**src/rtl/multicycle_controller.sv**
```systemverilog
// ---------------------------------------------------------------------------
// multicycle_controller
//
// Purpose:
//   Moore-style control FSM for the 32-bit multicycle MIPS datapath. It walks
//   each instruction through FETCH, DECODE and a short class-specific tail,
//   and it drives every datapath control strobe. Instructions take 3 to 5
//   cycles: lw = 5; R-type, addi, slti and sw = 4; beq, bne, j, jal and
//   jr = 3.
//
// Ports:
//   clk          in   rising-edge clock
//   rst          in   synchronous, active-high reset (forces S_RST)
//   opc[5:0]     in   IR[31:26]
//   func[5:0]    in   IR[5:0]
//   zero         in   combinational ALU zero flag, used in BRANCH only
//   PCLoad       out  PC load enable (branch condition already folded in)
//   IorD         out  memory address select: 0=PC, 1=ALUOut
//   MemRead      out  memory read strobe
//   MemWrite     out  memory write strobe
//   IRWrite      out  IR load enable
//   RegDst       out  write register select: 0=rt, 1=rd
//   JalSig1      out  force the write register to r31
//   MemToReg     out  write data select: 0=MDR, 1=ALUOut
//   JalSig2      out  force the write data to PC
//   RegWrite     out  register file write enable
//   ALUSrcA      out  ALU A select: 0=PC, 1=A
//   ALUSrcB[1:0] out  ALU B select: 00=B, 01=4, 10=SE, 11=SE<<2
//   ALUOperation out  ALU operation code
//   PCSrc[1:0]   out  PC source: 00=ALU, 01=jump target, 10=ALUOut, 11=A
//   illegal      out  trap flag, high while the FSM sits in HALT
//
// Configuration macro:
//   MULTICYCLE_CTRL_ILLEGAL_TRAP_EN
//     Defined:   an undecoded opcode sends DECODE to HALT. HALT raises illegal,
//                drops every strobe and is left only through rst.
//     Undefined: an undecoded opcode acts as a NOP and returns to FETCH.
//                illegal is tied to 0.
// ---------------------------------------------------------------------------
module multicycle_controller (
  input  logic       clk,
  input  logic       rst,
  input  logic [5:0] opc,
  input  logic [5:0] func,
  input  logic       zero,
  output logic       PCLoad,
  output logic       IorD,
  output logic       MemRead,
  output logic       MemWrite,
  output logic       IRWrite,
  output logic       RegDst,
  output logic       JalSig1,
  output logic       MemToReg,
  output logic       JalSig2,
  output logic       RegWrite,
  output logic       ALUSrcA,
  output logic [1:0] ALUSrcB,
  output logic [2:0] ALUOperation,
  output logic [1:0] PCSrc,
  output logic       illegal
);

  localparam logic [2:0] ALU_ADD = 3'b010;
  localparam logic [2:0] ALU_SUB = 3'b110;
  localparam logic [2:0] ALU_AND = 3'b000;
  localparam logic [2:0] ALU_OR  = 3'b001;
  localparam logic [2:0] ALU_SLT = 3'b111;

  localparam logic [5:0] OP_R    = 6'b000000;
  localparam logic [5:0] OP_LW   = 6'b100011;
  localparam logic [5:0] OP_SW   = 6'b101011;
  localparam logic [5:0] OP_BEQ  = 6'b000100;
  localparam logic [5:0] OP_BNE  = 6'b000101;
  localparam logic [5:0] OP_J    = 6'b000010;
  localparam logic [5:0] OP_JAL  = 6'b000011;
  localparam logic [5:0] OP_ADDI = 6'b001000;
  localparam logic [5:0] OP_SLTI = 6'b001010;

  localparam logic [5:0] FN_ADD  = 6'b100000;
  localparam logic [5:0] FN_SUB  = 6'b100010;
  localparam logic [5:0] FN_AND  = 6'b100100;
  localparam logic [5:0] FN_OR   = 6'b100101;
  localparam logic [5:0] FN_SLT  = 6'b101010;
  localparam logic [5:0] FN_JR   = 6'b001000;

  // HALT is part of the encoding in both builds. Without the trap macro,
  // nothing ever enters HALT.
  typedef enum logic [3:0] {
    S_RST,
    FETCH,
    DECODE,
    MEMADR,
    MEMRD,
    MEMWB,
    MEMWR,
    RTEXE,
    RTWB,
    IEXE,
    IWB,
    BRANCH,
    JUMP,
    JAL,
    JR,
    HALT
  } stateT;

  stateT state_q, state_d;

  // State register. rst is sampled only at the clock edge, so a reset that
  // arrives mid-instruction abandons that instruction at the next edge.
  always_ff @(posedge clk) begin
    if (rst) begin
      state_q <= S_RST;
    end else begin
      state_q <= state_d;
    end
  end

  // Next-state and output decode. Every strobe defaults to 0, so each state
  // only has to raise what it needs. Outputs depend on state alone, except
  // PCLoad in BRANCH, which also looks at zero. In RTEXE, an unknown func
  // falls back to ADD and still writes back in RTWB.
  always_comb begin
    state_d      = state_q;
    PCLoad       = 1'b0;
    IorD         = 1'b0;
    MemRead      = 1'b0;
    MemWrite     = 1'b0;
    IRWrite      = 1'b0;
    RegDst       = 1'b0;
    JalSig1      = 1'b0;
    MemToReg     = 1'b0;
    JalSig2      = 1'b0;
    RegWrite     = 1'b0;
    ALUSrcA      = 1'b0;
    ALUSrcB      = 2'b00;
    ALUOperation = ALU_AND;
    PCSrc        = 2'b00;

    case (state_q)
      S_RST: begin
        state_d = FETCH;
      end

      FETCH: begin
        MemRead      = 1'b1;
        IRWrite      = 1'b1;
        ALUSrcB      = 2'b01;
        ALUOperation = ALU_ADD;
        PCLoad       = 1'b1;
        state_d      = DECODE;
      end

      DECODE: begin
        ALUSrcB      = 2'b11;
        ALUOperation = ALU_ADD;
        case (opc)
          OP_LW, OP_SW:     state_d = MEMADR;
          OP_R:             state_d = (func == FN_JR) ? JR : RTEXE;
          OP_ADDI, OP_SLTI: state_d = IEXE;
          OP_BEQ, OP_BNE:   state_d = BRANCH;
          OP_J:             state_d = JUMP;
          OP_JAL:           state_d = JAL;
`ifdef MULTICYCLE_CTRL_ILLEGAL_TRAP_EN
          default:          state_d = HALT;
`else
          default:          state_d = FETCH;
`endif
        endcase
      end

      MEMADR: begin
        ALUSrcA      = 1'b1;
        ALUSrcB      = 2'b10;
        ALUOperation = ALU_ADD;
        state_d      = (opc == OP_LW) ? MEMRD : MEMWR;
      end

      MEMRD: begin
        MemRead = 1'b1;
        IorD    = 1'b1;
        state_d = MEMWB;
      end

      MEMWB: begin
        RegWrite = 1'b1;
        state_d  = FETCH;
      end

      MEMWR: begin
        MemWrite = 1'b1;
        IorD     = 1'b1;
        state_d  = FETCH;
      end

      RTEXE: begin
        ALUSrcA = 1'b1;
        case (func)
          FN_ADD:  ALUOperation = ALU_ADD;
          FN_SUB:  ALUOperation = ALU_SUB;
          FN_AND:  ALUOperation = ALU_AND;
          FN_OR:   ALUOperation = ALU_OR;
          FN_SLT:  ALUOperation = ALU_SLT;
          default: ALUOperation = ALU_ADD;
        endcase
        state_d = RTWB;
      end

      RTWB: begin
        RegWrite = 1'b1;
        RegDst   = 1'b1;
        MemToReg = 1'b1;
        state_d  = FETCH;
      end

      IEXE: begin
        ALUSrcA      = 1'b1;
        ALUSrcB      = 2'b10;
        ALUOperation = (opc == OP_SLTI) ? ALU_SLT : ALU_ADD;
        state_d      = IWB;
      end

      IWB: begin
        RegWrite = 1'b1;
        MemToReg = 1'b1;
        state_d  = FETCH;
      end

      BRANCH: begin
        ALUSrcA      = 1'b1;
        ALUOperation = ALU_SUB;
        PCSrc        = 2'b10;
        PCLoad       = (opc == OP_BNE) ? ~zero : zero;
        state_d      = FETCH;
      end

      JUMP: begin
        PCSrc   = 2'b01;
        PCLoad  = 1'b1;
        state_d = FETCH;
      end

      // r31 takes PC+4 in this same cycle, while the PC loads the target.
      JAL: begin
        PCSrc    = 2'b01;
        PCLoad   = 1'b1;
        RegWrite = 1'b1;
        JalSig1  = 1'b1;
        JalSig2  = 1'b1;
        state_d  = FETCH;
      end

      JR: begin
        PCSrc   = 2'b11;
        PCLoad  = 1'b1;
        state_d = FETCH;
      end

      HALT: begin
        state_d = HALT;
      end

      default: begin
        state_d = S_RST;
      end
    endcase
  end

  // The trap flag comes straight from the state, so it stays glitch-free
  // and holds until rst.
`ifdef MULTICYCLE_CTRL_ILLEGAL_TRAP_EN
  assign illegal = (state_q == HALT);
`else
  assign illegal = 1'b0;
`endif

endmodule

```
**config.mk**
```make
export PLATFORM = ihp-sg13g2
export DESIGN_NAME = multicycle_controller
export DESIGN_NICKNAME = d
export VERILOG_FILES = /design/src/rtl/multicycle_controller.sv
export SDC_FILE = /design/constraint.sdc
export NUM_CORES = 1
export LEC_CHECK = 0
export BUFFER_PORTS_ARGS = -buffer_cell sg13g2_buf_2
export CAP_MARGIN = 20
export CORE_AREA = 18 18 81 84
export CTS_BUF_LIST = sg13g2_buf_4 sg13g2_buf_8
export DETAILED_ROUTE_END_ITERATION = 12
export DIE_AREA = 0 0 99 102
export PLACE_DENSITY = 0.6
export REMOVE_ABC_BUFFERS = 1
export SYNTH_ARGS = -nofsm -noshare
export SYNTH_HDL_FRONTEND = slang
export SYNTH_SLANG_ARGS = --single-unit
```
**constraint.sdc**
```tcl
create_clock -name clk -period 2.46 [get_ports clk]
set_clock_uncertainty 0.15 [all_clocks]
set_input_delay 0.246 -clock clk [delete_from_list [all_inputs] [get_ports clk]]
set_output_delay 0.246 -clock clk [all_outputs]
set_load 0.02 [all_outputs]
```
**ihp-sg13g2_excerpts/config.mk**
```make
# From ihp-sg13g2/config.mk (excerpt)
# A value set with ?= is a default, which the design's own settings replace.
export DONT_USE_CELLS += \
sg13g2_lgcp_1 \
sg13g2_sighold \
sg13g2_slgcp_1 \
sg13g2_dfrbp_2
export IO_PLACER_V ?= Metal2
export IO_PLACER_H ?= Metal3
export MIN_ROUTING_LAYER    ?= Metal2
export MAX_ROUTING_LAYER    ?= Metal5
```
**ihp-sg13g2_excerpts/tech.lef**
```lef
# From ihp-sg13g2/lef/sg13g2_tech.lef (excerpt)
LAYER Metal2
  TYPE ROUTING ;
  DIRECTION VERTICAL ;
  PITCH 0.48 ;
  WIDTH 0.20 ;
END Metal2
LAYER Metal3
  TYPE ROUTING ;
  DIRECTION HORIZONTAL ;
  PITCH 0.42 ;
  WIDTH 0.20 ;
END Metal3
LAYER Metal4
  TYPE ROUTING ;
  DIRECTION VERTICAL ;
  PITCH 0.48 ;
  WIDTH 0.20 ;
END Metal4
LAYER Metal5
  TYPE ROUTING ;
  DIRECTION HORIZONTAL ;
  PITCH 0.42 ;
  WIDTH 0.20 ;
END Metal5
# From ihp-sg13g2/lef/sg13g2_stdcell.lef (excerpt)
SITE CoreSite
  CLASS CORE ;
  SIZE 0.48 BY 3.78 ;
END CoreSite
```
**ihp-sg13g2_excerpts/setRC.tcl**
```tcl
# From ihp-sg13g2/setRC.tcl (excerpt)
# Resistance in kohm and capacitance in pF, per um of wire. Final timing uses extracted values instead.
set_layer_rc -layer Metal2 -resistance 2.53519E-03 -capacitance 1.69121E-04
set_layer_rc -layer Metal3 -resistance 1.54329E-03 -capacitance 1.82832E-04
set_layer_rc -layer Metal4 -resistance 6.31424E-04 -capacitance 1.66454E-04
set_layer_rc -layer Metal5 -resistance 6.84051E-04 -capacitance 8.57431E-05
set_wire_rc -signal -resistance 2.07259E-03 -capacitance 1.73072E-04
set_wire_rc -clock -resistance 2.48603E-03 -capacitance 1.44812E-04
```
**ihp-sg13g2_excerpts/cells.lib**
```liberty
/* An excerpt, not the whole library; the values are those that the flow read. It holds, for a
   selection of cell families, the type with the most instances after synthesis of the first run.
   Some cells of the worst setup path after synthesis of the first run are included. Some of that
   path's arcs have their delay table, with only the index points near the path's slews and loads.
   Where several tables fit an arc's edges, the slowest sets its delay; tables that set no delay on
   this path are left out. The other tables are samples, cut to their first index points. Everything
   else is left out. */
/* ihp-sg13g2/lib/sg13g2_stdcell_typ_1p20V_25C.lib */
library (sg13g2_stdcell_typ_1p20V_25C) {
  delay_model : table_lookup;
  capacitive_load_unit (1,pf);
  leakage_power_unit : "1pW";
  time_unit : "1ns";
  voltage_unit : "1V";
  nom_temperature : 25;
  nom_voltage : 1.2;
  operating_conditions (sg13g2_stdcell_typ_1p20V_25C) {
    process : 1;
    temperature : 25;
    voltage : 1.2;
  }
  power_lut_template (POWER_7x7ds1) {
    variable_1 : input_transition_time;
    variable_2 : total_output_net_capacitance;
  }
  lu_table_template (TIMING_DELAY_7x7ds1) {
    variable_1 : input_net_transition;
    variable_2 : total_output_net_capacitance;
  }
  cell (sg13g2_a21oi_1) {
    area : 9.072;
    cell_leakage_power : 114.477;
    pin (Y) {
      direction : "output";
      function : "!((A1*A2)+B1)";
    }
    pin (A1) {
      direction : "input";
      capacitance : 0.00301392;
      rise_capacitance : 0.00298592;
      fall_capacitance : 0.00304192;
    }
    pin (A2) {
      direction : "input";
      capacitance : 0.00304949;
      rise_capacitance : 0.00309582;
      fall_capacitance : 0.00300316;
    }
    pin (B1) {
      direction : "input";
      capacitance : 0.00287829;
      rise_capacitance : 0.0029488;
      fall_capacitance : 0.00280779;
    }
  }
  cell (sg13g2_buf_8) {
    area : 23.5872;
    pin (X) {
      direction : "output";
      function : "A";
      timing () {
        related_pin : "A";
        timing_sense : positive_unate;
        timing_type : combinational;
        cell_fall (TIMING_DELAY_7x7ds1) {
          index_1 ("0.0186, 0.0966, 0.174");
          index_2 ("0.001, 0.1872");
          values ( \
            "0.0630408, 0.128584", \
            "0.100198, 0.166951", \
            "0.124937, 0.193854" \
          );
        }
      }
    }
    pin (A) {
      direction : "input";
      capacitance : 0.00856578;
      rise_capacitance : 0.00870885;
      fall_capacitance : 0.00842272;
    }
  }
  cell (sg13g2_dfrbpq_1) {
    area : 48.9888;
    pin (Q) {
      direction : "output";
      function : "IQ";
      timing () {
        related_pin : "CLK";
        timing_sense : non_unate;
        timing_type : rising_edge;
        cell_fall (TIMING_DELAY_7x7ds1) {
          index_1 ("0.0186, 0.0966, 0.174");
          index_2 ("0.001, 0.0234");
          values ( \
            "0.154285, 0.209118", \
            "0.191894, 0.246853", \
            "0.217177, 0.272107" \
          );
        }
      }
    }
    pin (CLK) {
      direction : "input";
      capacitance : 0.00276968;
      rise_capacitance : 0.00296935;
      fall_capacitance : 0.00253673;
    }
    pin (D) {
      direction : "input";
      capacitance : 0.00141962;
      rise_capacitance : 0.00140953;
      fall_capacitance : 0.00142972;
    }
    pin (RESET_B) {
      direction : "input";
      capacitance : 0.00508666;
      rise_capacitance : 0.00509659;
      fall_capacitance : 0.00507838;
    }
    ff (IQ,IQN) {
      clear : "RESET_B'";
      clocked_on : "CLK";
      next_state : "D";
    }
  }
  cell (sg13g2_nand2b_1) {
    area : 9.072;
    cell_leakage_power : 128.618;
    pin (Y) {
      direction : "output";
      function : "!(!A_N*B)";
      timing () {
        related_pin : "A_N";
        timing_sense : positive_unate;
        timing_type : combinational;
        cell_fall (TIMING_DELAY_7x7ds1) {
          index_1 ("0.0186, 0.0966");
          index_2 ("0.001, 0.0234");
          values ( \
            "0.0626503, 0.158686", \
            "0.0948581, 0.191487" \
          );
        }
      }
    }
    pin (A_N) {
      direction : "input";
      capacitance : 0.00224218;
      rise_capacitance : 0.0022721;
      fall_capacitance : 0.00221226;
    }
    pin (B) {
      direction : "input";
      capacitance : 0.00302537;
      rise_capacitance : 0.00314371;
      fall_capacitance : 0.00290704;
    }
  }
  cell (sg13g2_nor2_1) {
    area : 7.2576;
    cell_leakage_power : 82.9235;
    pin (Y) {
      direction : "output";
      function : "!(A+B)";
      timing () {
        related_pin : "B";
        timing_sense : negative_unate;
        timing_type : combinational;
        cell_rise (TIMING_DELAY_7x7ds1) {
          index_1 ("0.0186, 0.0966");
          index_2 ("0.001, 0.0234, 0.039");
          values ( \
            "0.0354437, 0.167884, 0.257977", \
            "0.0583183, 0.203188, 0.293381" \
          );
        }
      }
    }
    pin (A) {
      direction : "input";
      capacitance : 0.00304068;
      rise_capacitance : 0.00301218;
      fall_capacitance : 0.00306918;
    }
    pin (B) {
      direction : "input";
      capacitance : 0.00291906;
      rise_capacitance : 0.00299277;
      fall_capacitance : 0.00284534;
    }
  }
  cell (sg13g2_o21ai_1) {
    area : 9.072;
    cell_leakage_power : 126.64;
    pin (Y) {
      direction : "output";
      function : "!((A1+A2)*B1)";
      timing () {
        related_pin : "B1";
        timing_sense : negative_unate;
        timing_type : combinational;
        when : "(!A1 * A2)";
        cell_rise (TIMING_DELAY_7x7ds1) {
          index_1 ("0.0186, 0.0966, 0.174");
          index_2 ("0.001, 0.0234");
          values ( \
            "0.0262113, 0.103863", \
            "0.049992, 0.147256", \
            "0.0625123, 0.18345" \
          );
        }
      }
      internal_power () {
        related_pin : "B1";
        rise_power (POWER_7x7ds1) {
          index_1 ("0.0186, 0.0966, 0.174");
          index_2 ("0.001, 0.0234");
          values ( \
            "0.00172614, 0.00224959", \
            "0.00156982, 0.00200902", \
            "0.00172095, 0.00186158" \
          );
        }
      }
    }
    pin (A1) {
      direction : "input";
      capacitance : 0.00337155;
      rise_capacitance : 0.00346418;
      fall_capacitance : 0.00327892;
    }
    pin (A2) {
      direction : "input";
      capacitance : 0.0033406;
      rise_capacitance : 0.00352754;
      fall_capacitance : 0.00315366;
    }
    pin (B1) {
      direction : "input";
      capacitance : 0.00320963;
      rise_capacitance : 0.00329962;
      fall_capacitance : 0.00311964;
    }
  }
}
```
Yosys cells after proc, flatten, opt, wreduce, memory -nomap -nowiden:

Index checks and enable logic that the tools add are counted.

* word-level logic and storage cells: 65
* output and inout bits: 19
* flip-flop bits (word level): 4
* bits of input ports: 15

* mux-type cells: 20
* reduce and logical (&&, ||, !) cells: 15
* equal/unequal tests: 28
* bitwise operators: 1

Operator list (count)
* 6-bit == test (second input constant): 6
* 4-bit == test (second input constant): 8
* 4-bit one-hot mux with 8 select lines: 1
* 3-bit one-hot mux with 4 select lines: 2
* 4-bit one-hot mux with 6 select lines: 1
* 6-bit by 4-bit == test with 1-bit output (second input constant): 3
* 4-bit by 3-bit == test with 1-bit output (second input constant): 4
* 2-bit OR reduction: 8
* 6-bit by 2-bit == test with 1-bit output (second input constant): 2
* 6-bit by 3-bit == test with 1-bit output (second input constant): 2
* 2-bit one-hot mux with 3 select lines: 2
* 4-bit OR reduction: 3
* 1-bit two-way mux: 10
* 9-bit OR reduction: 1
* 4-bit by 2-bit == test with 1-bit output (second input constant): 2
* 6-bit zero test: 1
* 4-bit by 1-bit == test with 1-bit output (second input constant): 1
* 4-bit zero test: 1
* 4-bit two-way mux: 1
* 3-bit two-way mux: 1
* 3-bit OR reduction: 1
* 2-bit two-way mux: 1
* 1-bit one-hot mux with 2 select lines: 1
* 1-bit NOT: 1

Depth between registers and ports, before layout:

Gate-level depths: netlist of the first run.

* depth after elaboration: 4
* gate-level depth with buffers: 5
* depth with buffers taken out: 4

Worst setup path after synthesis of the first run:

Ideal clock, no wire load.

* path kind: register to output
* start point: register state_q[2]
* end point: output PCLoad
* required time: 2.064 ns
* cell stages (with the launch flop): 6
* data arrival time: 0.815 ns
* setup slack: 1.249 ns
* path buffers: 1
* cell sequence: dfrbpq_1 -> buf_8 -> nand2b_1 -> nor2_1 -> nor2_1 -> o21ai_1

* word-level cells in the longest chain between the ends: 3
* elaborated cells on any way between the ends: 7
* those cells by class: eq/ne: 5; mux: 1; reduce/logical: 1

RTL lines
* start: declaration: RTL line 107 `stateT state_q, state_d;`
* start signal: assignment: RTL line 115 `state_q <= state_d;`
* 4-bit == test or 4-bit by 1-bit == test with 1-bit output (tied branches): RTL line 140 `case (state_q)`
* 4-bit OR reduction (no source line)
* 1-bit one-hot mux with 2 select lines *: RTL line 140
* end: declaration: RTL line 46 `output logic PCLoad,`

Every way passes the cells marked *; elsewhere a longest branch is shown, timed or not.

Worst setup path after layout of the first run:

* start point: register state_q[2]
* end point: output ALUOperation[2]

* word-level cells in the longest chain between the ends: 3
* elaborated cells on any way between the ends: 8
* those cells by class: eq/ne: 6; mux: 1; reduce/logical: 1

RTL lines
* 4-bit by 2-bit == test with 1-bit output or 4-bit by 1-bit == test with 1-bit output (tied branches): RTL line 140
* 3-bit OR reduction (no source line)
* 3-bit one-hot mux with 4 select lines *: RTL line 140
* end: declaration: RTL line 58 `output logic [2:0] ALUOperation,`

Marked as above.

Use of the excerpt's cells after synthesis of the first run:

Instances and area
* nor2_1: count 11, area of all instances 79.8 um^2
* o21ai_1: count 10, area of all instances 90.7 um^2
* nand2b_1: count 8, area of all instances 72.6 um^2
* a21oi_1: count 5, area of all instances 45.4 um^2
* dfrbpq_1: count 4, area of all instances 196.0 um^2
* buf_8: count 1, area of all instances 23.6 um^2
* other types (23): count 60, area of all instances 631.3 um^2
* all cells: count 99, area of all instances 1139.4 um^2

Worst setup path after synthesis of the first run, arc by arc:

Ideal clock, no wire load.

* path kind: register to output
* launch clock arrival: 0.0000 ns

Arcs
* dfrbpq_1: timing arc CLK -> Q, edges rise -> fall, input slew 0.0000 ns, fanout 5, load 0.0186 pF, cell delay 0.1883 ns
* buf_8: timing arc A -> X, edges fall -> fall, input slew 0.0649 ns, fanout 10, load 0.0314 pF, cell delay 0.0959 ns
* nand2b_1: timing arc A_N -> Y, edges fall -> fall, input slew 0.0288 ns, fanout 4, load 0.0112 pF, cell delay 0.1107 ns
* nor2_1: timing arc B -> Y, edges fall -> rise, input slew 0.0822 ns, fanout 4, load 0.0277 pF, cell delay 0.2218 ns
* nor2_1: timing arc A -> Y, edges rise -> fall, input slew 0.2435 ns, fanout 1, load 0.0031 pF, cell delay 0.0857 ns
* o21ai_1: timing arc B1 -> Y, edges fall -> rise, input slew 0.0587 ns, fanout 1, load 0.0200 pF, cell delay 0.1129 ns

* data arrival time: 0.8152 ns
* required time: 2.0640 ns
* setup slack: 1.2488 ns

==> results of run 1 <==
-- synthesized netlist by cell type (3+ instances only) --
| library cell | count |
|---|---|
| nor2_1 | 11 |
| o21ai_1 | 10 |
| nand2_1 | 8 |
| nand2b_1 | 8 |
| nor2b_1 | 8 |
| a21oi_1 | 5 |
| dfrbpq_1 | 4 |
| nor3_1 | 4 |
| a21o_1 | 3 |
| and2_1 | 3 |
| and3_1 | 3 |
| nand3b_1 | 3 |
| nand4_1 | 3 |
| nor4_1 | 3 |
| or2_1 | 3 |
| or4_1 | 3 |
-- per-stage QoR --
step / std cells / power [mW] / utilization / cell area (sq um)
4_1_cts: 138 / 0.239 / 0.370 / 1480
2_1_floorplan: 97 / 0.142 / - / 1100
3_3_place_gp: 135 / 0.177 / 0.359 / 1440
5_1_grt: 138 / 0.249 / 0.370 / 1480
3_5_place_dp: 135 / 0.177 / 0.359 / 1440
6_report: 138 / 0.237 / 0.370 / 1480
-- worst max-delay path, stage by stage, from the launching register on --
cell	delay [ps]
dfrbpq_1	210
buf_1	130
buf_1	150
nand2b_1	130
or4_1	200
and2_1	80
o21ai_1	80
buf_2	120
-- cells by family after synthesis --
| group | Yosys count |
|---|---|
| other cells | 2 |
| compound gates | 20 |
| simple gates | 66 |
| flops | 4 |
| xor+xnor | 1 |
| buf+inv | 6 |
-- layout make-up --
type / count / share of cell area
Sequential cell: 4 / 0.132
Clock buffer: 3 / 0.0294
Tie cell: 5 / 0.0245
Timing Repair Buffer: 38 / 0.225
Multi-Input combinational cell: 87 / 0.585
Inverter: 1 / 0.00367
-- report_power, final --
part           switching, mW  internal (mW)
Clock                 0.0162         0.0442
Combinational         0.0473         0.0343
Sequential           0.00242         0.0928
Total                 0.0660          0.171
-- per-layer routing --
metal   vias up  GRT usage
Metal5        -          0
Metal4        0          0
Metal2      321      0.108
Metal3        7     0.0658
Metal1      427          -
-- worst min-delay path by stage --
stage / depth (start not counted) / endpoint / startpoint / slack [ps]
after detailed placement: 2 / state_q[0]$_SDFF_PP0_ / state_q[0]$_SDFF_PP0_ / 220
after global placement: 2 / state_q[0]$_SDFF_PP0_ / state_q[0]$_SDFF_PP0_ / 220
after global routing: 2 / state_q[0]$_SDFF_PP0_ / rst / 100
after floorplan: 1 / state_q[0]$_SDFF_PP0_ / rst / 150
final: 2 / state_q[0]$_SDFF_PP0_ / rst / 100
after CTS: 2 / state_q[0]$_SDFF_PP0_ / rst / 90
==> impl_metrics.env, run 1 <==
export IMPL_yosysTopAreaCell="dfrbpq_1"
export IMPL_syn_to_final_growth_pct=30.1
export IMPL_setup_slack_ps=798
export IMPL_wl_metal4_um=27
export IMPL_routed_wl_um=2990
export IMPL_crit_arrival_ps=1270
export IMPL_reg2reg_to="state_q[2]$_SDFF_PP0_"
export IMPL_drv_slew=0
export IMPL_cts_sinks=4
export IMPL_synth_comb_area_leader="simple AND/OR/NAND/NOR gates"
export IMPL_min_path_type="input port to flop"
export IMPL_hold_violations=0
export IMPL_hold_worst_slack_ps=95.4
export IMPL_maxCapViolations=0
export IMPL_multi_input_area_sq_um=867
export IMPL_place_ws_ps=980
export IMPL_fin_nets=155
export IMPL_synth_simple_gate_area_share=0.576
export IMPL_ys_warn_count=1
export IMPL_cts_max_level=1
export IMPL_startpoint_type="flop"
export IMPL_synth_seq_cells=4
export IMPL_fill_cells=292
export IMPL_slew_headroom=0.906
export IMPL_setup_violations=0
export IMPL_antenna_found_initial=0
export IMPL_post_route_min_period_ps=1660
export IMPL_critPathKind="flop to primary output"
export IMPL_power_density_nw_per_um2=160
export IMPL_grt_pass1_vias=757
export IMPL_layout_commonest_cell="buf_2"
export IMPL_grt_max_degree=9
export IMPL_cts_tree="built"
export IMPL_cp_max_fo=6
export IMPL_die_area_sq_um=10100
export IMPL_via_per_inst=5.47
export IMPL_synth_area_top_cells="dfrbpq_1 (17%), o21ai_1 (8.0%), nor2_1 (7.0%), nand2b_1 (6.4%), nor2b_1 (6.4%)"
export IMPL_hpwlAfterDp_um=2550
export IMPL_outcome="finished clean"
export IMPL_nWellTaps=0
export IMPL_ioPinCount=34
export IMPL_startpoint="state_q[2]$_SDFF_PP0_"
export IMPL_port_buffers=32
export IMPL_vias=755
export IMPL_root_buffer="buf_4"
export IMPL_die_w_um=99
export IMPL_diodes=0
export IMPL_top_layer_used="Metal4"
export IMPL_hold_buffers=0
export IMPL_critPathCapture="ALUOperation[2]"
export IMPL_grt_usage=0.0424
export IMPL_synth_xor_area_share=0.0127
export IMPL_critPathCaptureType="primary output"
export IMPL_layout_drive_gt1_share=0.283
export IMPL_finalSetupTns_ps=0
export IMPL_tightest_slew_ps=237
export IMPL_grt_ovfl_total=0
export IMPL_first_iter_violations=45
export IMPL_top_regs="state_q x4"
export IMPL_ys_types=29
export IMPL_largest_reg_flops=4
export IMPL_drt_first_pass_iters=4
export IMPL_synth_top_cell_area_share=0.172
export IMPL_wl_metal2_um=1660
export IMPL_ys_flop_type="dfrbpq_1"
export IMPL_path_clk_slew_ps=30
export IMPL_synthCells=99
export IMPL_syn_avg_cell_area_sq_um=11.5
export IMPL_ys_seq_area_frac=0.172
export IMPL_clockBufferDepth=2
export IMPL_initial_core_util=0.284
export IMPL_syn_area_sq_um=1140
export IMPL_cp_required_ps=2060
export IMPL_drc_errors=0
export IMPL_grt_pass1_wl_um=4740
export IMPL_largest_register="state_q"
export IMPL_period_share=0.676
export IMPL_muxShareOfSynthArea=0
export IMPL_numCtsBuffers=3
export IMPL_max_freq_ghz=0.602
export IMPL_ff2ff_setup_slack_ps=1200
export IMPL_rsz0062_at_grt="no"
export IMPL_finalWeightedCongestion=0.517
export IMPL_cts_repair_resized=0
export IMPL_wire_per_inst_um=21.7
export IMPL_peakVddDrop_mv=1.23
export IMPL_wl_metal3_um=1300
export IMPL_drv_fanout=0
export IMPL_reg2reg_from="state_q[2]$_SDFF_PP0_"
export IMPL_insertion_delay_ps=150
export IMPL_rr_worst_depth=6
export IMPL_cts_setup_buffers=0
export IMPL_synth_compound_area_share=0.172
export IMPL_final_cell_mix="buf_2 (32), nor2_1 (11), o21ai_1 (10)"
export IMPL_core_sq_um=4010
export IMPL_leakage_nw=160
export IMPL_seqCellArea_sq_um=196
export IMPL_std_cell_rows=17
export IMPL_die_y_um=102
export IMPL_ant_nets=0
Note: power is estimated with default switching activity, not from simulation.
==> inputs of run 2 (changes only) <==
clock period = 1.6 ns   (was 2.46 ns; I/O delays follow)
==> run 2 against run 1 <==
Effect of this change: critical endpoint is now PCLoad; total power rose by 54%; via count up 5.8%; first-iteration DRC count rose by 47%; die area unchanged; global-route usage barely moved; clock power increased by 56%.
==> impl_metrics.env, run 2 (same netlist as run 1, synthesis figures left out) <==
export IMPL_largest_register="state_q"
export IMPL_wl_metal2_um=1580
export IMPL_die_w_um=99
export IMPL_dpl_cell_area_sq_um=1450
export IMPL_ant_nets=0
export IMPL_die_y_um=102
export IMPL_insertion_delay_ps=150
export IMPL_post_route_min_period_ps=1350
export IMPL_die_area_sq_um=10100
export IMPL_grt_ovfl_total=0
export IMPL_rsz0062_at_grt="no"
export IMPL_tightest_slew_ps=203
export IMPL_peakVddDrop_mv=1.89
export IMPL_leakage_nw=160
export IMPL_startpoint_type="flop"
export IMPL_initial_core_util=0.284
export IMPL_slew_headroom=0.919
export IMPL_layout_commonest_cell="buf_2"
export IMPL_cts_setup_buffers=0
export IMPL_min_path_type="input port to flop"
export IMPL_cpMaxStageDelayCell="dfrbpq_1"
export IMPL_hold_violations=0
export IMPL_power_density_nw_per_um2=246
export IMPL_diodes=0
export IMPL_crit_family="simple AND/OR/NAND/NOR gates"
export IMPL_core_sq_um=4010
export IMPL_max_freq_ghz=0.742
export IMPL_cp_required_ps=1290
export IMPL_totalPowerFinal_mw=0.367
export IMPL_std_cell_rows=17
export IMPL_vias=799
export IMPL_cp_max_fo=6
export IMPL_crit_chain="buf_1 > nand2b_1 > nor2_1 > nor2_1 > o21ai_1 > buf_2"
export IMPL_critPathKind="flop to primary output"
export IMPL_finalSetupTns_ps=0
export IMPL_grt_max_degree=9
export IMPL_cpMostUsedCell="nor2_1"
export IMPL_ioPinCount=34
export IMPL_cts_sinks=4
export IMPL_via_per_inst=5.75
export IMPL_critPathCaptureType="primary output"
export IMPL_grt_pass1_vias=779
export IMPL_drv_fanout=0
export IMPL_finalWeightedCongestion=0.533
export IMPL_grt_usage=0.0421
export IMPL_fin_area_sq_um=1490
export IMPL_top_regs="state_q x4"
export IMPL_final_cell_mix="buf_2 (32), nor2_1 (11), o21ai_1 (10)"
export IMPL_hold_buffers=0
export IMPL_crit_arrival_ps=1040
export IMPL_numCtsBuffers=3
export IMPL_port_buffers=32
export IMPL_outcome="finished clean"
export IMPL_worst_path_buf_inv=2
export IMPL_root_buffer="buf_4"
export IMPL_drc_errors=0
export IMPL_wl_metal4_um=36
export IMPL_routed_wl_um=2990
export IMPL_drt_first_pass_iters=4
export IMPL_largest_reg_flops=4
export IMPL_drv_slew=0
export IMPL_cts_max_level=1
export IMPL_antenna_found_initial=0
export IMPL_first_iter_violations=66
export IMPL_period_share=0.842
export IMPL_cts_tree="built"
export IMPL_fill_cells=286
export IMPL_clockBufferDepth=2
export IMPL_syn_to_final_growth_pct=30.7
export IMPL_setup_violations=0
export IMPL_grt_pass1_wl_um=4800
export IMPL_slowest_delay_ps=210
export IMPL_layout_drive_gt1_share=0.281
export IMPL_wire_per_inst_um=21.5
export IMPL_path_clk_slew_ps=30
export IMPL_cts_repair_resized=0
export IMPL_wl_metal3_um=1370
export IMPL_hpwlAfterDp_um=2530
export IMPL_nWellTaps=0
export IMPL_maxCapViolations=0
export IMPL_fin_nets=156
[run 2: changes by cell type in the layout (fill, tap and decap cells not counted), sizes merged]
cell and change:
buf +1
[run 2: power breakdown]
| group | total, mW | internal, mW | switching [mW] |
|---|---|---|---|
| clock | 0.0947 | 0.0680 | 0.0265 |
| sequential | 0.148 | 0.143 | 0.00508 |
| combinational | 0.124 | 0.0531 | 0.0713 |
| total | 0.367 | 0.264 | 0.103 |
[run 2: final timing paths]
| path | startpoint | endpoint | slack (ps) | cells past startpoint |
|---|---|---|---|---|
| max | state_q[2]$_SDFF_PP0_ | PCLoad | 250 | 6 |
| min | rst | state_q[2]$_SDFF_PP0_ | 7 | 2 |
| max reg2reg | state_q[2]$_SDFF_PP0_ | state_q[2]$_SDFF_PP0_ | 480 | 5 |
| min reg2reg | state_q[1]$_SDFF_PP0_ | state_q[1]$_SDFF_PP0_ | 310 | 3 |
[run 2: per-layer routing]
layer | track usage | vias to the layer above | part of all wire
Metal5 | 0 | - | 0
Metal4 | 0 | 0 | 0.012
Metal3 | 0.0687 | 12 | 0.46
Metal2 | 0.103 | 360 | 0.53
Metal1 | - | 427 | -
[run 2: area by class of cell]
type / instances / area [sq um] / share of cell area
clock buffers: 3 / 43.5 / 0.0292
inverters: 1 / 5.44 / 0.00365
tie cells: 5 / 36.3 / 0.0244
flip-flops and latches: 4 / 196 / 0.132
multi-input cells: 87 / 867 / 0.582
repair buffers: 39 / 341 / 0.229
[run 2: stage by stage]
step / cells / hold WS, ps / setup WS, ps / utilization
finish: 139 / 7.22 / 252 / 0.371
global route: 139 / 8.70 / 144 / 0.371
CTS: 139 / 3.59 / 247 / 0.371
detailed placement: 136 / 162 / 420 / 0.361
global placement: 136 / 162 / 418 / 0.361
floorplan: 97 / 62.7 / 429 / -
[run 2: worst register-to-register path, stage by stage, from the launching register on]
cell      delay, ps
dfrbpq_1        210
buf_1           120
or4_1           220
nor4_2          120
o21ai_1          90
a21oi_1          80
